[config.mk]
export PLATFORM = ihp-sg13g2
export DESIGN_NAME = hs_tx_endpoint
export DESIGN_NICKNAME = d
export VERILOG_FILES = /design/src/rtl/hs_tx_endpoint.sv
export SDC_FILE = /design/constraint.sdc
export NUM_CORES = 1
export LEC_CHECK = 0
export BUFFER_PORTS_ARGS = -buffer_cell sg13g2_buf_2
export CORE_MARGIN = 20
export CORE_UTILIZATION = 50
export CTS_CLUSTER_SIZE = 7
export DETAILED_ROUTE_END_ITERATION = 10
export GPL_ROUTABILITY_DRIVEN = 1
export PLACE_DENSITY = 0.68
export REMOVE_ABC_BUFFERS = 1
export SYNTH_ARGS = -nofsm -noshare
export SYNTH_HDL_FRONTEND = slang
export SYNTH_SLANG_ARGS = --single-unit
[constraint.sdc]
create_clock -name clk_tx -period 2.7 [get_ports clk_tx]
set_input_delay 0.405 -clock clk_tx [delete_from_list [all_inputs] [get_ports clk_tx]]
set_output_delay 0.405 -clock clk_tx [all_outputs]
set_load 0.1 [all_outputs]
[src/rtl/hs_tx_endpoint.sv]
// Transmit side of a four-phase req/ack CDC link: buffers producer words, launches them one at a time.
// Launch one edge after a word is buffered; in_ready drops when the FIFO is full or while in reset.
module hs_tx_fifo #(
    parameter int WIDTH = 8,
    parameter int DEPTH = 4
) (
    input  logic             clk,
    input  logic             rst,
    input  logic             push,
    input  logic [WIDTH-1:0] push_data,
    input  logic             pop,
    output logic [WIDTH-1:0] head,
    output logic             full,
    output logic             empty
);
    localparam int AW = $clog2(DEPTH);
    localparam logic [AW:0] FULL_CNT = (AW+1)'(DEPTH);

    logic [WIDTH-1:0] mem [DEPTH];
    logic [AW-1:0]    wr_ptr;
    logic [AW-1:0]    rd_ptr;
    logic [AW:0]      count;

    // Power-of-two depth lets the pointers wrap by natural overflow.
    always_ff @(posedge clk or posedge rst) begin
        if (rst) begin
            wr_ptr <= '0;
            rd_ptr <= '0;
            count  <= '0;
        end else begin
            if (push) wr_ptr <= wr_ptr + 1'b1;
            if (pop)  rd_ptr <= rd_ptr + 1'b1;
            case ({push, pop})
                2'b10:   count <= count + 1'b1;
                2'b01:   count <= count - 1'b1;
                default: count <= count;
            endcase
        end
    end

    always_ff @(posedge clk) begin
        if (push) mem[wr_ptr] <= push_data;
    end

    assign head  = mem[rd_ptr];
    assign full  = (count == FULL_CNT);
    assign empty = (count == '0);
endmodule

module hs_tx_endpoint #(
    parameter int BUS_WIDTH   = 8,
    parameter int FIFO_DEPTH  = 4,
    parameter int SYNC_STAGES = 2,
    parameter int TIMEOUT     = 1023,
    parameter int CNT_WIDTH   = 16
) (
    input  logic                 clk_tx,
    input  logic                 rst_tx,
    input  logic [BUS_WIDTH-1:0] in_data,
    input  logic                 in_valid,
    output logic                 in_ready,
    output logic [BUS_WIDTH-1:0] xfer_data,
    output logic                 xfer_req,
    input  logic                 xfer_ack,
    output logic                 busy,
    output logic [CNT_WIDTH-1:0] sent_count,
    output logic                 timeout_err,
    input  logic                 clr_err
);
    localparam int TW = (TIMEOUT > 0) ? $clog2(TIMEOUT + 1) : 1;
    localparam logic [TW-1:0] TMO_MAX = TW'(TIMEOUT);

    typedef enum logic [1:0] {IDLE, REQ_HI, REQ_LO} state_t;

    state_t                 state;
    state_t                 state_next;
    logic [SYNC_STAGES-1:0] ack_sync;
    logic                   ack_s;
    logic                   launch;
    logic                   done;
    logic                   fifo_full;
    logic                   fifo_empty;
    logic [BUS_WIDTH-1:0]   fifo_head;
    logic [TW-1:0]          tmo_cnt;
    logic [TW-1:0]          tmo_next;
    logic                   tmo_hit;

    assign in_ready = !fifo_full && !rst_tx;

    hs_tx_fifo #(
        .WIDTH (BUS_WIDTH),
        .DEPTH (FIFO_DEPTH)
    ) u_fifo (
        .clk       (clk_tx),
        .rst       (rst_tx),
        .push      (in_valid && in_ready),
        .push_data (in_data),
        .pop       (launch),
        .head      (fifo_head),
        .full      (fifo_full),
        .empty     (fifo_empty)
    );

    always_ff @(posedge clk_tx or posedge rst_tx) begin
        if (rst_tx) ack_sync <= '0;
        else        ack_sync <= {ack_sync[SYNC_STAGES-2:0], xfer_ack};
    end
    assign ack_s = ack_sync[SYNC_STAGES-1];

    // A stale ack left high by the receiver blocks a new launch until it drops.
    always_comb begin
        state_next = state;
        launch     = 1'b0;
        done       = 1'b0;
        unique case (state)
            IDLE: begin
                if (!fifo_empty && !ack_s) begin
                    launch     = 1'b1;
                    state_next = REQ_HI;
                end
            end
            REQ_HI: if (ack_s) state_next = REQ_LO;
            REQ_LO: begin
                if (!ack_s) begin
                    done       = 1'b1;
                    state_next = IDLE;
                end
            end
            default: state_next = IDLE;
        endcase
    end

    always_comb begin
        tmo_next = tmo_cnt;
        if (state_next != state)                          tmo_next = '0;
        else if (state != IDLE && tmo_cnt != TMO_MAX)     tmo_next = tmo_cnt + 1'b1;
    end
    // Saturated counter keeps re-asserting the flag for as long as the phase stalls.
    assign tmo_hit = (TIMEOUT != 0) && (state != IDLE) && (state_next == state)
                     && (tmo_next == TMO_MAX);

    always_ff @(posedge clk_tx or posedge rst_tx) begin
        if (rst_tx) begin
            state       <= IDLE;
            xfer_req    <= 1'b0;
            xfer_data   <= '0;
            sent_count  <= '0;
            tmo_cnt     <= '0;
            timeout_err <= 1'b0;
        end else begin
            state    <= state_next;
            xfer_req <= (state_next == REQ_HI);
            tmo_cnt  <= tmo_next;
            if (launch) xfer_data  <= fifo_head;
            if (done)   sent_count <= sent_count + 1'b1;
            if (tmo_hit)      timeout_err <= 1'b1;
            else if (clr_err) timeout_err <= 1'b0;
        end
    end

    assign busy = (state != IDLE) || !fifo_empty;
endmodule

# ---- Word-level counts from Yosys, hierarchy flattened
# Memory sizes are Yosys's and may differ from the RTL's. A register that Yosys moved wholly into a read port is not among the register bits.
# Index checks and enable logic that the tools add are counted.
dict set report word_totals {
  memories 1
  ram_bits 32
  latchBits 0
  romBits 0
  regBits 39
  elab_cells 57
  in_bits 13
}
dict set report classes {
  n_bitwise 0
  n_eq_ne 10
  n_mul 0
  muxes 15
  n_lt_le_gt_ge 0
  div 0
  n_reduce_logical 16
  n_addsub 6
  shift 0
}
# memory words width read_ports rd_clocked_by_memory_dff wr line
set memory_table {}
lappend memory_table {u_fifo.mem 4 8 1 1 1 19} ;# logic [WIDTH-1:0] mem [DEPTH];
# op n
set ops {}
lappend ops {{2-to-1 mux 10 bit} 2}
lappend ops {{adder 16 x 1 -> 16 bit, second input constant} 1}
lappend ops {{adder 10 x 1 -> 10 bit, second input constant} 1}
lappend ops {{== test 10 bit, second input constant} 1}
lappend ops {{inequality test 10 bit, second input constant} 1}
lappend ops {{2-to-1 mux 1 bit} 8}
lappend ops {{== test 2 x 1 -> 1 bit, second input constant} 3}
lappend ops {{logical AND 1 bit} 6}
lappend ops {{2-to-1 mux 2 bit} 3}
lappend ops {{case mux 2 bit (3 select lines)} 1}
lappend ops {{case mux 3 bit (2 select lines)} 1}
lappend ops {{nonzero test 2 bit} 3}
lappend ops {{adder 2 x 1 -> 2 bit, second input constant} 2}
lappend ops {{== test 2 bit, second input constant} 2}
lappend ops {{logical NOT 1 bit} 4}
lappend ops {{adder 3 x 1 -> 3 bit, second input constant} 1}
lappend ops {{== test 3 bit, second input constant} 1}
lappend ops {{logical NOT 3 bit} 1}
lappend ops {{subtractor 3 x 1 -> 3 bit, second input constant} 1}
lappend ops {{== test 2 bit} 1}
lappend ops {{logical NOT 2 bit} 1}
lappend ops {{inequality test 2 bit} 1}
lappend ops {{logical OR 1 bit} 1}

# ---- Depth between registers and ports, before layout
# Gate-level depths: netlist of the first run.
dict set report depth {
  ltp_word 10
  depth_mapped 7
  mapped_depth_nobuf 5
}

# ---- By module
# A second synthesis of the first run with hierarchy kept.
dict set report hier_totals {
  cells_unflattened 269
  area_unflattened_um2 6368.5
}
# mod seq_area_each_um2 area_each_um2 cells_each instances
set modules_own_cells {}
lappend modules_own_cells {hs_tx_endpoint 1910.6 3197.0 159 1}
lappend modules_own_cells {hs_tx_fifo 1910.6 3171.5 110 1}

# ---- Worst setup path after synthesis of the first run
# OpenSTA, ideal clock, no wires.
dict set report synth_path {
  path_kind {register to output}
  startpoint {register state[0]}
  endpoint {output busy}
  path_stages_with_launch 4
  setup_slack_ns 1.171
  required_time_ns 2.295
  arrival_time_ns 1.124
  path_cell_list {dfrbpq_1 buf_4 nor2_1 nand2_1}
}
dict set report synth_between {
  elab_chain_cells 2
}
# item line
set synth_rtl {}
lappend synth_rtl {{from (decl)} 75} ;# state_t state;
lappend synth_rtl {{from (signal assigned)} 151} ;# state <= state_next;
lappend synth_rtl {{nonzero test 2 bit} 161} ;# assign busy = (state != IDLE) || !fifo_empty;
lappend synth_rtl {{logical OR 1 bit} 161}
lappend synth_rtl {{to (decl)} 65} ;# output logic busy,
# Every way passes these cells.

# ---- Final worst setup path of the first run
dict set report layout_path {
  startpoint {register u_fifo.count[0]}
  endpoint {register u_fifo.rd_ptr[1]}
}
dict set report layout_between {
  elab_chain_cells 5
}
# item line
set layout_rtl {}
lappend layout_rtl {{from (decl)} 22} ;# logic [AW:0] count;
lappend layout_rtl {{from (signal assigned)} 34} ;# 2'b10: count <= count + 1'b1;
lappend layout_rtl {{from (signal assigned)} 35} ;# 2'b01: count <= count - 1'b1;
lappend layout_rtl {{from (signal assigned)} 36} ;# default: count <= count;
lappend layout_rtl {{logical NOT 3 bit} 47} ;# assign empty = (count == '0);
lappend layout_rtl {{logical NOT 1 bit} 117} ;# if (!fifo_empty && !ack_s) begin
lappend layout_rtl {{logical AND 1 bit} 117}
lappend layout_rtl {{2-to-1 mux 1 bit} 117}
lappend layout_rtl {{2-to-1 mux 1 bit} 115} ;# unique case (state)
lappend layout_rtl {{to (signal assigned)} 32} ;# if (pop) rd_ptr <= rd_ptr + 1'b1;
lappend layout_rtl {{to (decl)} 21} ;# logic [AW-1:0] rd_ptr;
# Every way passes these cells.
# A chain may end at the register's enable or synchronous reset.

==> results of run 1 <==
==> area by class of cell <==
class,count,area share
Sequential cell,78,0.524
Inverter,5,0.00373
Timing Repair Buffer,53,0.0629
Tie cell,32,0.0318
Clock inverter,2,0.00149
Multi-Input combinational cell,165,0.323
Clock buffer,17,0.0537
==> final timing paths <==
kind	endpoint	cells after the start
max in group asynchronous	sent_count[11]	5
setup reg to reg	u_fifo.rd_ptr[1]	5
hold reg to reg	ack_sync[1]	0
min in group asynchronous	xfer_data[1]	2
hold / removal	ack_sync[0]	1
setup / recovery	u_fifo.rd_ptr[1]	5
==> cell usage in the layout (no fill, tap or decap), types with 3 or more instances in the layout <==
| master | Yosys | layout |
|---|---|---|
| nor2_1 | 12 | 12 |
| and4_1 | 3 | 3 |
| nor3_2 | 3 | 3 |
| inv_1 | 5 | 7 |
| buf_8 | 1 | 16 |
| buf_2 | 1 | 41 |
| nor2b_1 | 4 | 4 |
| mux2_1 | 42 | 42 |
| nand2_1 | 11 | 11 |
| tiehi | 1 | 32 |
| nand4_1 | 6 | 6 |
| buf_1 | 2 | 12 |
| nor3_1 | 6 | 6 |
| and3_1 | 7 | 7 |
| xor2_1 | 7 | 7 |
| xnor2_1 | 22 | 22 |
| dfrbpq_1 | 78 | 78 |
| nand3_1 | 10 | 10 |
| and2_1 | 6 | 6 |
| mux4_1 | 8 | 8 |
==> worst max-delay path, stage by stage, from the launching register on <==
cell,delay (ps)
dfrbpq_1,230
nor3_2,90
nor4_1,550
buf_1,320
nand2_1,100
xnor2_1,110
==> sequential cells by signal, summed over array words and instances (netlist names) <==
register / cells
ack_sync: 2
sent_count: 16
state: 2
timeout_err: 1
tmo_cnt: 10
u_fifo.count: 3
u_fifo.mem: 32
u_fifo.rd_ptr: 2
u_fifo.wr_ptr: 2
xfer_data: 8
==> metrics by stage <==
stage,instances,setup slack [ps],util,hold slack (ps),cell area [µm²]
finish,352,1190,0.593,161,7300
global placement,333,1130,0.560,198,6890
CTS,352,1160,0.593,149,7300
global route,352,1080,0.593,138,7300
detailed placement,333,1120,0.560,199,6890
floorplan,280,908,-,184,6430
==> where the power goes <==
| group | switching (W) | internal (W) |
|---|---|---|
| Combinational | 0.000584 | 0.000474 |
| Sequential | 0.000172 | 0.00212 |
| Clock | 0.000289 | 0.000448 |
==> kinds of logic (layout without fill, tap and decap cells) <==
logic type | Yosys count | after routing | synth area share
multiplexers | 50 | 50 | 0.168
flip-flops | 78 | 78 | 0.601
other | 1 | 32 | 0.00114
AND/OR/NAND/NOR | 79 | 79 | 0.124
buffers and inverters | 16 | 77 | 0.0277
AO/OA/AOI/OAI | 7 | 7 | 0.0117
XOR/XNOR | 29 | 29 | 0.0662
==> per-layer routing <==
layer | GRT usage | part of all wire
Metal5 | 0 | 0.00090
Metal2 | 0.138 | 0.57
Metal4 | 0 | 0.0051
Metal3 | 0.0831 | 0.42
==> parameters.txt, run 1 <==
Parameter                              Value

GRT
  Maximum number of pins on one net before global-route repair    17
  Global route overflow    0
  Tot GR Track Use    0.0537
  Vias in the first global route    2219
  Number of antenna violations at the first check in global routing    0
  Wire length of the first global-routing pass    14100 µm

Die
  Starting utilization of the core area    0.516
  Number of tapcells    0
  Area inside the core boundary    12300 µm²
  Chip Height    153 µm
  Cell row count    29
  Area of the die    23300 µm²
  I/O Pins    41
  Floorplan die width    153 µm

Critical path
  Largest fanout on the critical path    6
  Critical Path Source Type    flop
  WP data required    2910 ps
  Setup slack of the worst register-to-register path    1190 ps
  Worst R2R Start    u_fifo.count[0]
  Type of the setup path with the least slack    reg2reg
  Endpoint type of the worst setup path    flop
  CP startpoint    u_fifo.count[0]
  Arrival time of data at the critical path endpoint    1720 ps

Routing
  Vias per std cell    5.85
  Total number of vias    2060
  DRC violation total after the first TritonRoute iteration    96
  Final routed DRC violation total    0
  Wire length on Metal4    45 µm
  Routed length on Metal2    5070 µm
  Total routed wirelength    8850 µm
  Total iterations of the first detailed-routing run    4
  Routed wire per std cell    25.2 µm
  Routed wl Metal3    3730 µm
  Antenna viol nets, final    0

CTS
  Clock buffer depth    2
  Root Buffer Master    buf_4
  Clock transition at the register clock pins on the worst setup and hold paths after CTS    30 ps
  H-tree level count    4
  Count of instances resized after the clock tree is built    0
  CTS tree    built
  Clock sink count    78
  Number of buffers added for setup after CTS    0
  Post-cts hold buffer count    0
  TritonCTS buffer count    17
  Clock Latency Late Sink    330 ps

Outcome
  Failing checks    max-fanout violations
  Status    finished, violations left

Yosys
  Cell with the most instances after synthesis    dfrbpq_1
  Unique masters post-synth    34
  Count of mapped cells out of synthesis    260
  Netlist area before placement    6360 µm²
  Synth Register Bits    78
  Syn. warnings    1
  Share of Yosys cell area claimed by the top area cell type    0.601
  Cell accounting for the most synthesized area    dfrbpq_1
  Top cells by area in the synthesized netlist    dfrbpq_1, mux2_1, xnor2_1
  Top post-synthesis cells by count    dfrbpq_1, mux2_1, xnor2_1, nor2_1, nand2_1
  Top FF cell, synth    dfrbpq_1
  Post-synthesis average cell area    24.5 µm²
  Sequential cell area fraction in the yosys report    0.601

Timing
  Least-Margin Pin Slew    701 ps
  Number of setup violations in the final report    0
  Pins over their fanout limit    1
  Share of the clock period used by the worst path after layout    0.560
  Achievable clock frequency    661 MHz
  Clock skew    3.29 ps
  Total negative slack    0 ps
  Pins over their slew limit    0
  Total count of hold-check failures in the final report    0
  Unrepaired setup endpoints after global routing    no
  Worst slew margin    0.721
  Time the worst path needs with I/O delays and setup    1510 ps

Placed design
  Final HPWL from detailed placement    6480 µm
  Placer's final routability congestion estimate    0.475
  Number of buffers added on ports    40

Finish
  Fraction of final layout cells sized beyond drive strength 1    0.182
  Ant. Diodes    0
  Layout area overhead    14.8%
  Area of the multi-input gates    2350 µm²
  Layout Nets    365
  Register area    3820 µm²
  Count of filler cells inserted in the layout    611

Worst hold path
  Kind of path behind the tightest hold check    in2reg
  Startpoint of the lowest-slack hold path    xfer_ack

Power and ir drop
  Leakage    360 nW
  Power, Total    0.00408 W
  Largest vdd supply drop    4.49 mV
  PwrDens    560 nW/µm²

Flow run
  Number of violations of the max-capacitance limit    0
Note: power is estimated with default switching activity, not from simulation.
==> inputs of run 2 (changes only) <==
==> constraint.sdc (replaced) <==
create_clock -name clk_tx -period 1.5 [get_ports clk_tx]
set_input_delay 0.225 -clock clk_tx [delete_from_list [all_inputs] [get_ports clk_tx]]
set_output_delay 0.225 -clock clk_tx [all_outputs]
set_load 0.1 [all_outputs]
==> run 2 against run 1 <==
Effect of this change: the flow still finishes with violations (max-fanout violations); via count rose by 1.0%; clock-buffer cell count did not move; largest power group unchanged; register-to-register slack got worse by 1000 ps; highest routed layer is now Metal4; hold slack got worse by 84 ps; worst setup slack got worse by 1000 ps; combinational power rose by 80%; critical path type unchanged; sequential power rose by 81%; core utilization rose by 0.78 points.
==> parameters.txt, run 2 (same netlist as run 1, synthesis figures left out) <==
Parameter                              Value

Flow run
  Number of violations of the max-capacitance limit    0 (unchanged)

Placed design
  Final HPWL from detailed placement    6530 µm (was 6480 µm)
  Placed Instances    336 (was 333)
  Placer's final routability congestion estimate    0.475 (about the same)
  Worst slack after detailed placement    95.9 ps (was 1120 ps)
  Number of buffers added on ports    40 (unchanged)
  Placed Area    6930 µm² (was 6890 µm²)

Die
  Cell row count    29 (unchanged)
  Starting utilization of the core area    0.516 (unchanged)
  Area of the die    23300 µm² (unchanged)
  Area inside the core boundary    12300 µm² (unchanged)
  Chip Height    153 µm (unchanged)
  Number of tapcells    0 (unchanged)
  I/O Pins    41 (unchanged)
  Floorplan die width    153 µm (unchanged)

CTS
  TritonCTS buffer count    17 (unchanged)
  Clock buffer depth    2 (unchanged)
  Root Buffer Master    buf_4 (unchanged)
  Count of instances resized after the clock tree is built    0 (unchanged)
  Clock transition at the register clock pins on the worst setup and hold paths after CTS    30 ps (about the same)
  Clock Latency Late Sink    330 ps (about the same)
  Clock sink count    78 (unchanged)
  H-tree level count    4 (unchanged)
  CTS tree    built (unchanged)

Critical path
  Endpoint type of the worst setup path    flop (unchanged)
  WP data required    1710 ps (was 2910 ps)
  Largest fanout on the critical path    8 (was 6)
  Type of the setup path with the least slack    reg2reg (unchanged)
  Critical Path Source Type    flop (unchanged)
  Arrival time of data at the critical path endpoint    1540 ps (was 1720 ps)

Timing
  Time the worst path needs with I/O delays and setup    1330 ps (was 1510 ps)
  Pins over their slew limit    0 (unchanged)
  Achievable clock frequency    751 MHz (was 661 MHz)
  Unrepaired setup endpoints after global routing    no (unchanged)
  Clock skew    2.64 ps (was 3.29 ps)
  Total count of hold-check failures in the final report    0 (unchanged)
  Final critical-path setup slack    169 ps (was 1190 ps)
  Number of setup violations in the final report    0 (unchanged)
  Pins over their fanout limit    1 (unchanged)
  Worst slew margin    0.793 (was 0.721)
  Share of the clock period used by the worst path after layout    0.888 (was 0.560)
  Least-Margin Pin Slew    519 ps (was 701 ps)

GRT
  Tot GR Track Use    0.0538 (was 0.0537)
  Number of antenna violations at the first check in global routing    0 (unchanged)
  Global route overflow    0 (unchanged)
  Vias in the first global route    2237 (was 2219)
  Wire length of the first global-routing pass    14100 µm (about the same)
  Maximum number of pins on one net before global-route repair    17 (unchanged)

Routing
  Antenna viol nets, final    0 (unchanged)
  Total routed wirelength    8960 µm (was 8850 µm)
  Total number of vias    2081 (was 2060)
  Total iterations of the first detailed-routing run    4 (unchanged)
  Routed wire per std cell    25.0 µm (was 25.2 µm)
  Final routed DRC violation total    0 (unchanged)
  Vias per std cell    5.80 (was 5.85)
  DRC violation total after the first TritonRoute iteration    119 (was 96)

Finish
  Layout Nets    372 (was 365)
  Number of standard cells in the layout, taps in and fillers out    359 (was 352)
  Most frequent cells in the layout    dfrbpq_1, buf_2, mux2_1, tiehi, xnor2_1 (was dfrbpq_1, mux2_1, buf_2, tiehi, xnor2_1)
  Layout area overhead    16.3% (was 14.8%)
  Area of all placed cells without fillers    7390 µm² (was 7300 µm²)
  Ant. Diodes    0 (unchanged)
  Largest register FFs    32 (unchanged)
  Register bank with the most flops    u_fifo.mem (unchanged)
  Most common library cell in the layout ignoring fill and taps    dfrbpq_1 (unchanged)
  Fraction of final layout cells sized beyond drive strength 1    0.195 (was 0.182)
  Registers with the highest flip-flop counts    u_fifo.mem x32, sent_count x16, tmo_cnt x10 (unchanged)

Power and ir drop
  Power, Total    0.00736 W (was 0.00408 W)
  Leakage    356 nW (was 360 nW)
  PwrDens    996 nW/µm² (was 560 nW/µm²)
  Largest vdd supply drop    10.5 mV (was 4.49 mV)

Outcome
  Status    finished, violations left (unchanged)
  Failing checks    max-fanout violations (unchanged)

Worst hold path
  Kind of path behind the tightest hold check    in2reg (unchanged)
==> run 2: per-stage QoR <==
step | TNS, ps | utilization | hold slack (ps)
CTS | 0 | 0.597 | 67.4
floorplan | -4310 | - | 184
finish | 0 | 0.600 | 77.4
global route | 0 | 0.600 | 57.6
detailed placement | 0 | 0.563 | 194
global placement | 0 | 0.563 | 187
==> run 2: worst max-delay path, cell delays in order (launching register included) <==
cell and delay (ps):
dfrbpq_1 230, nor2_1 80, a21oi_2 80, and2_1 140, nand3b_1 450, mux2_1 230
==> run 2: routing by layer <==
layer   vias to the layer above  routed length, µm  global-route usage
Metal5                        -                  0                   0
Metal4                        0                 46                   0
Metal3                       11               3840              0.0819
Metal2                      913               5070               0.141
Metal1                     1157                  -                   -
==> run 2: cell type report <==
| cell class | instances | area (µm²) |
|---|---|---|
| fillers | 612 | 4920 |
| flip-flops and latches | 78 | 3820 |
| multi-input cells | 165 | 2350 |
| repair buffers | 60 | 555 |
| clock buffers | 17 | 392 |
| tie cells | 32 | 232 |
| inverters | 5 | 27.2 |
| clock inverters | 2 | 10.9 |
==> run 2: what timing repair did <==
item	CTS	global route
endpoints found under the hold margin	1	0
setup buffers	0	3
endpoints found under the setup margin	0	9
hold buffers	1	0
==> run 2: final timing paths <==
| path | start | endpoint | slack (ps) | cells after the start |
|---|---|---|---|---|
| min in group asynchronous | rst_tx | xfer_data[0] | 270 | 2 |
| worst max-delay path | u_fifo.count[1] | u_fifo.mem[0][3] | 170 | 5 |
| worst min-delay path | clr_err | timeout_err | 80 | 3 |
| max in group asynchronous | rst_tx | xfer_data[7] | 890 | 4 |
| worst max register to register | u_fifo.count[1] | u_fifo.mem[0][3] | 170 | 5 |
| worst min register to register | ack_sync[0] | ack_sync[1] | 200 | 0 |
==> run 2: where the power goes <==
group / internal [W] / switching [W]
combinational: 0.000867 / 0.00104
clock: 0.000806 / 0.000515
sequential: 0.00381 / 0.000327
==> inputs of run 3 (changes only) <==
--- a/config.mk
+++ b/config.mk
@@ -13,6 +13,8 @@
 export GPL_ROUTABILITY_DRIVEN = 1
 export PLACE_DENSITY = 0.68
 export REMOVE_ABC_BUFFERS = 1
+export SETUP_SLACK_MARGIN = 0.2
 export SYNTH_ARGS = -nofsm -noshare
 export SYNTH_HDL_FRONTEND = slang
 export SYNTH_SLANG_ARGS = --single-unit
+export TNS_END_PERCENT = 100
==> run 3 against run 2 <==
Effect of this change: sequential power barely moved; the run still ends with max-fanout violations unresolved; largest power group unchanged; total power rose by 0.30%; core utilization rose by 0.49 points; non-clock buffer count rose by 5; sequential cell count did not move; worst setup slack improved by 110 ps; critical path type unchanged; clock skew barely moved; critical path depth rose by 1; critical endpoint is now sent_count[8].
==> parameters.txt, run 3 (same netlist as run 1, synthesis figures left out) <==
Parameter                              Value

CTS
  Clock buffer depth    2 (unchanged)
  Root Buffer Master    buf_4 (unchanged)
  Clock sink count    78 (unchanged)
  CTS tree    built (unchanged)
  Clock transition at the register clock pins on the worst setup and hold paths after CTS    30 ps (about the same)
  Clock Latency Late Sink    330 ps (about the same)
  TritonCTS buffer count    17 (unchanged)
  H-tree level count    4 (unchanged)

Timing
  Final critical-path setup slack    275 ps (was 169 ps)
  Pins over their fanout limit    1 (unchanged)
  Clock skew    2.54 ps (was 2.64 ps)
  Achievable clock frequency    817 MHz (was 751 MHz)
  Total count of hold-check failures in the final report    0 (unchanged)
  Least-Margin Pin Slew    224 ps (was 519 ps)
  Unrepaired setup endpoints after global routing    yes (was no)
  Pins over their slew limit    0 (unchanged)
  Share of the clock period used by the worst path after layout    0.816 (was 0.888)
  Worst slew margin    0.911 (was 0.793)
  Number of setup violations in the final report    0 (unchanged)
  Time the worst path needs with I/O delays and setup    1220 ps (was 1330 ps)
  Total negative slack    0 ps (unchanged)

Power and ir drop
  Largest vdd supply drop    7.47 mV (was 10.5 mV)
  PwrDens    991 nW/µm² (was 996 nW/µm²)
  Power, Total    0.00739 W (was 0.00736 W)
  Leakage    352 nW (was 356 nW)

Critical path
  Largest fanout on the critical path    7 (was 8)
  Setup slack of the worst register-to-register path    280 ps (was 170 ps)
  Endpoint type of the worst setup path    flop (unchanged)
  Critical Path Source Type    flop (unchanged)
  RR Endpoint    sent_count[8] (was u_fifo.mem[0][3])
  Arrival time of data at the critical path endpoint    1430 ps (was 1540 ps)
  Worst R2R Start    ack_sync[1] (was u_fifo.count[1])
  WP data required    1710 ps (about the same)
  Count of cells along the worst register-to-register path    6 (was 5)
  Type of the setup path with the least slack    reg2reg (unchanged)

Routing
  Routed wire per std cell    25.1 µm (was 25.0 µm)
  Total iterations of the first detailed-routing run    4 (unchanged)
  Wire length on Metal4    48 µm (was 46 µm)
  Routed wl Metal3    3840 µm (about the same)
  Final routed DRC violation total    0 (unchanged)
  DRC violation total after the first TritonRoute iteration    110 (was 119)
  Total number of vias    2090 (was 2081)
  Vias per std cell    5.74 (was 5.80)
  Routed length on Metal2    5240 µm (was 5070 µm)
  Antenna viol nets, final    0 (unchanged)
  Total routed wirelength    9130 µm (was 8960 µm)
  DR top layer    Metal4 (unchanged)

Finish
  Register bank with the most flops    u_fifo.mem (unchanged)
  Most common library cell in the layout ignoring fill and taps    dfrbpq_1 (unchanged)
  Layout area overhead    17.2% (was 16.3%)
  Registers with the highest flip-flop counts    u_fifo.mem x32, sent_count x16, tmo_cnt x10 (unchanged)
  Ant. Diodes    0 (unchanged)
  Most frequent cells in the layout    dfrbpq_1, buf_2, mux2_1, tiehi, xnor2_1 (unchanged)
  Layout Nets    377 (was 372)
  Area of all placed cells without fillers    7450 µm² (was 7390 µm²)
  Largest register FFs    32 (unchanged)
  Fraction of final layout cells sized beyond drive strength 1    0.203 (was 0.195)
  Final core utilization    0.605 (was 0.600)

GRT
  Number of antenna violations at the first check in global routing    0 (unchanged)
  Global route overflow    0 (unchanged)
  Wire length of the first global-routing pass    14400 µm (was 14100 µm)
  Maximum number of pins on one net before global-route repair    17 (unchanged)
  Tot GR Track Use    0.0547 (was 0.0538)
  Vias in the first global route    2253 (was 2237)

Worst hold path
  Endpoint, Worst Hold    timeout_err (unchanged)
  Kind of path behind the tightest hold check    in2reg (unchanged)
  Hold Crit Depth    3 (unchanged)
  Startpoint of the lowest-slack hold path    clr_err (unchanged)

Die
  Cell row count    29 (unchanged)
  Chip Height    153 µm (unchanged)
  Number of tapcells    0 (unchanged)
  I/O Pins    41 (unchanged)
  Area of the die    23300 µm² (unchanged)
  Floorplan die width    153 µm (unchanged)
  Starting utilization of the core area    0.516 (unchanged)
  Area inside the core boundary    12300 µm² (unchanged)

Placed design
  Worst slack after detailed placement    95.9 ps (unchanged)
  Final HPWL from detailed placement    6530 µm (unchanged)
  Placer's final routability congestion estimate    0.475 (unchanged)
  Number of buffers added on ports    40 (unchanged)
  Placed Area    6930 µm² (unchanged)

Flow run
  Number of violations of the max-capacitance limit    0 (unchanged)

Outcome
  Status    finished, violations left (unchanged)
  Failing checks    max-fanout violations (unchanged)
==> run 3: changes by cell type in the layout (fill, tap and decap cells not counted) <==
| cell | previous run | this run |
|---|---|---|
| and2_2 | 0 | 1 |
| and2_1 | 6 | 5 |
| buf_1 | 12 | 14 |
| buf_4 | 3 | 6 |
==> run 3: what timing repair did <==
| item | in CTS | in global routing |
|---|---|---|
| setup buffers | 6 | 2 |
| hold endpoints to repair | 1 | 0 |
| pin swaps | 4 | 1 |
| setup endpoints to repair | 32 | 6 |
| hold buffers | 1 | 0 |
| gates resized for setup | 0 | 3 |
==> run 3: cell type report <==
class	count	area [µm²]
timing repair buffer	65	613
multi-input combinational	165	2360
fill	612	4860
tie	32	232
clock buffer	17	392
clock inverter	2	10.9
sequential	78	3820
inverter	5	27.2
==> run 3: report_power, final <==
group          total [W]  internal, W  switching, W
clock network    0.00132     0.000806      0.000514
registers        0.00414      0.00381      0.000328
logic            0.00193     0.000879       0.00105
total            0.00739      0.00550       0.00189
==> run 3: metal layers <==
| metal | up-vias | GRT usage |
|---|---|---|
| Metal2 | 910 | 0.145 |
| Metal1 | 1168 | - |
| Metal3 | 12 | 0.0816 |
| Metal4 | 0 | 0 |
| Metal5 | - | 0 |
==> run 3: worst max path at each step <==
| stage | end | slack, ps | from |
|---|---|---|---|
| final | sent_count[8] | 280 | ack_sync[1] |
| after detailed placement | u_fifo.mem[1][6] | 100 | u_fifo.count[1] |
| after floorplan | u_fifo.count[1] | -290 | state[0] |
| after CTS | sent_count[8] | 220 | ack_sync[1] |
| after global routing | sent_count[8] | 190 | ack_sync[1] |
| after global placement | u_fifo.mem[1][7] | 120 | rst_tx |
==> run 3: worst max-delay path, stage by stage, from the launching register on <==
cell and delay (ps):
dfrbpq_1 230, nand2b_2 150, nor4_2 170, and2_2 160, buf_1 140, and3_1 150
xor2_1 100
==> run 3: through the flow <==
stage                     hold slack, ps  instances
after floorplan                      184        280
after global placement               187        336
after detailed placement             194        336
after CTS                           67.4        362
after global routing                57.6        364
final                               76.6        364
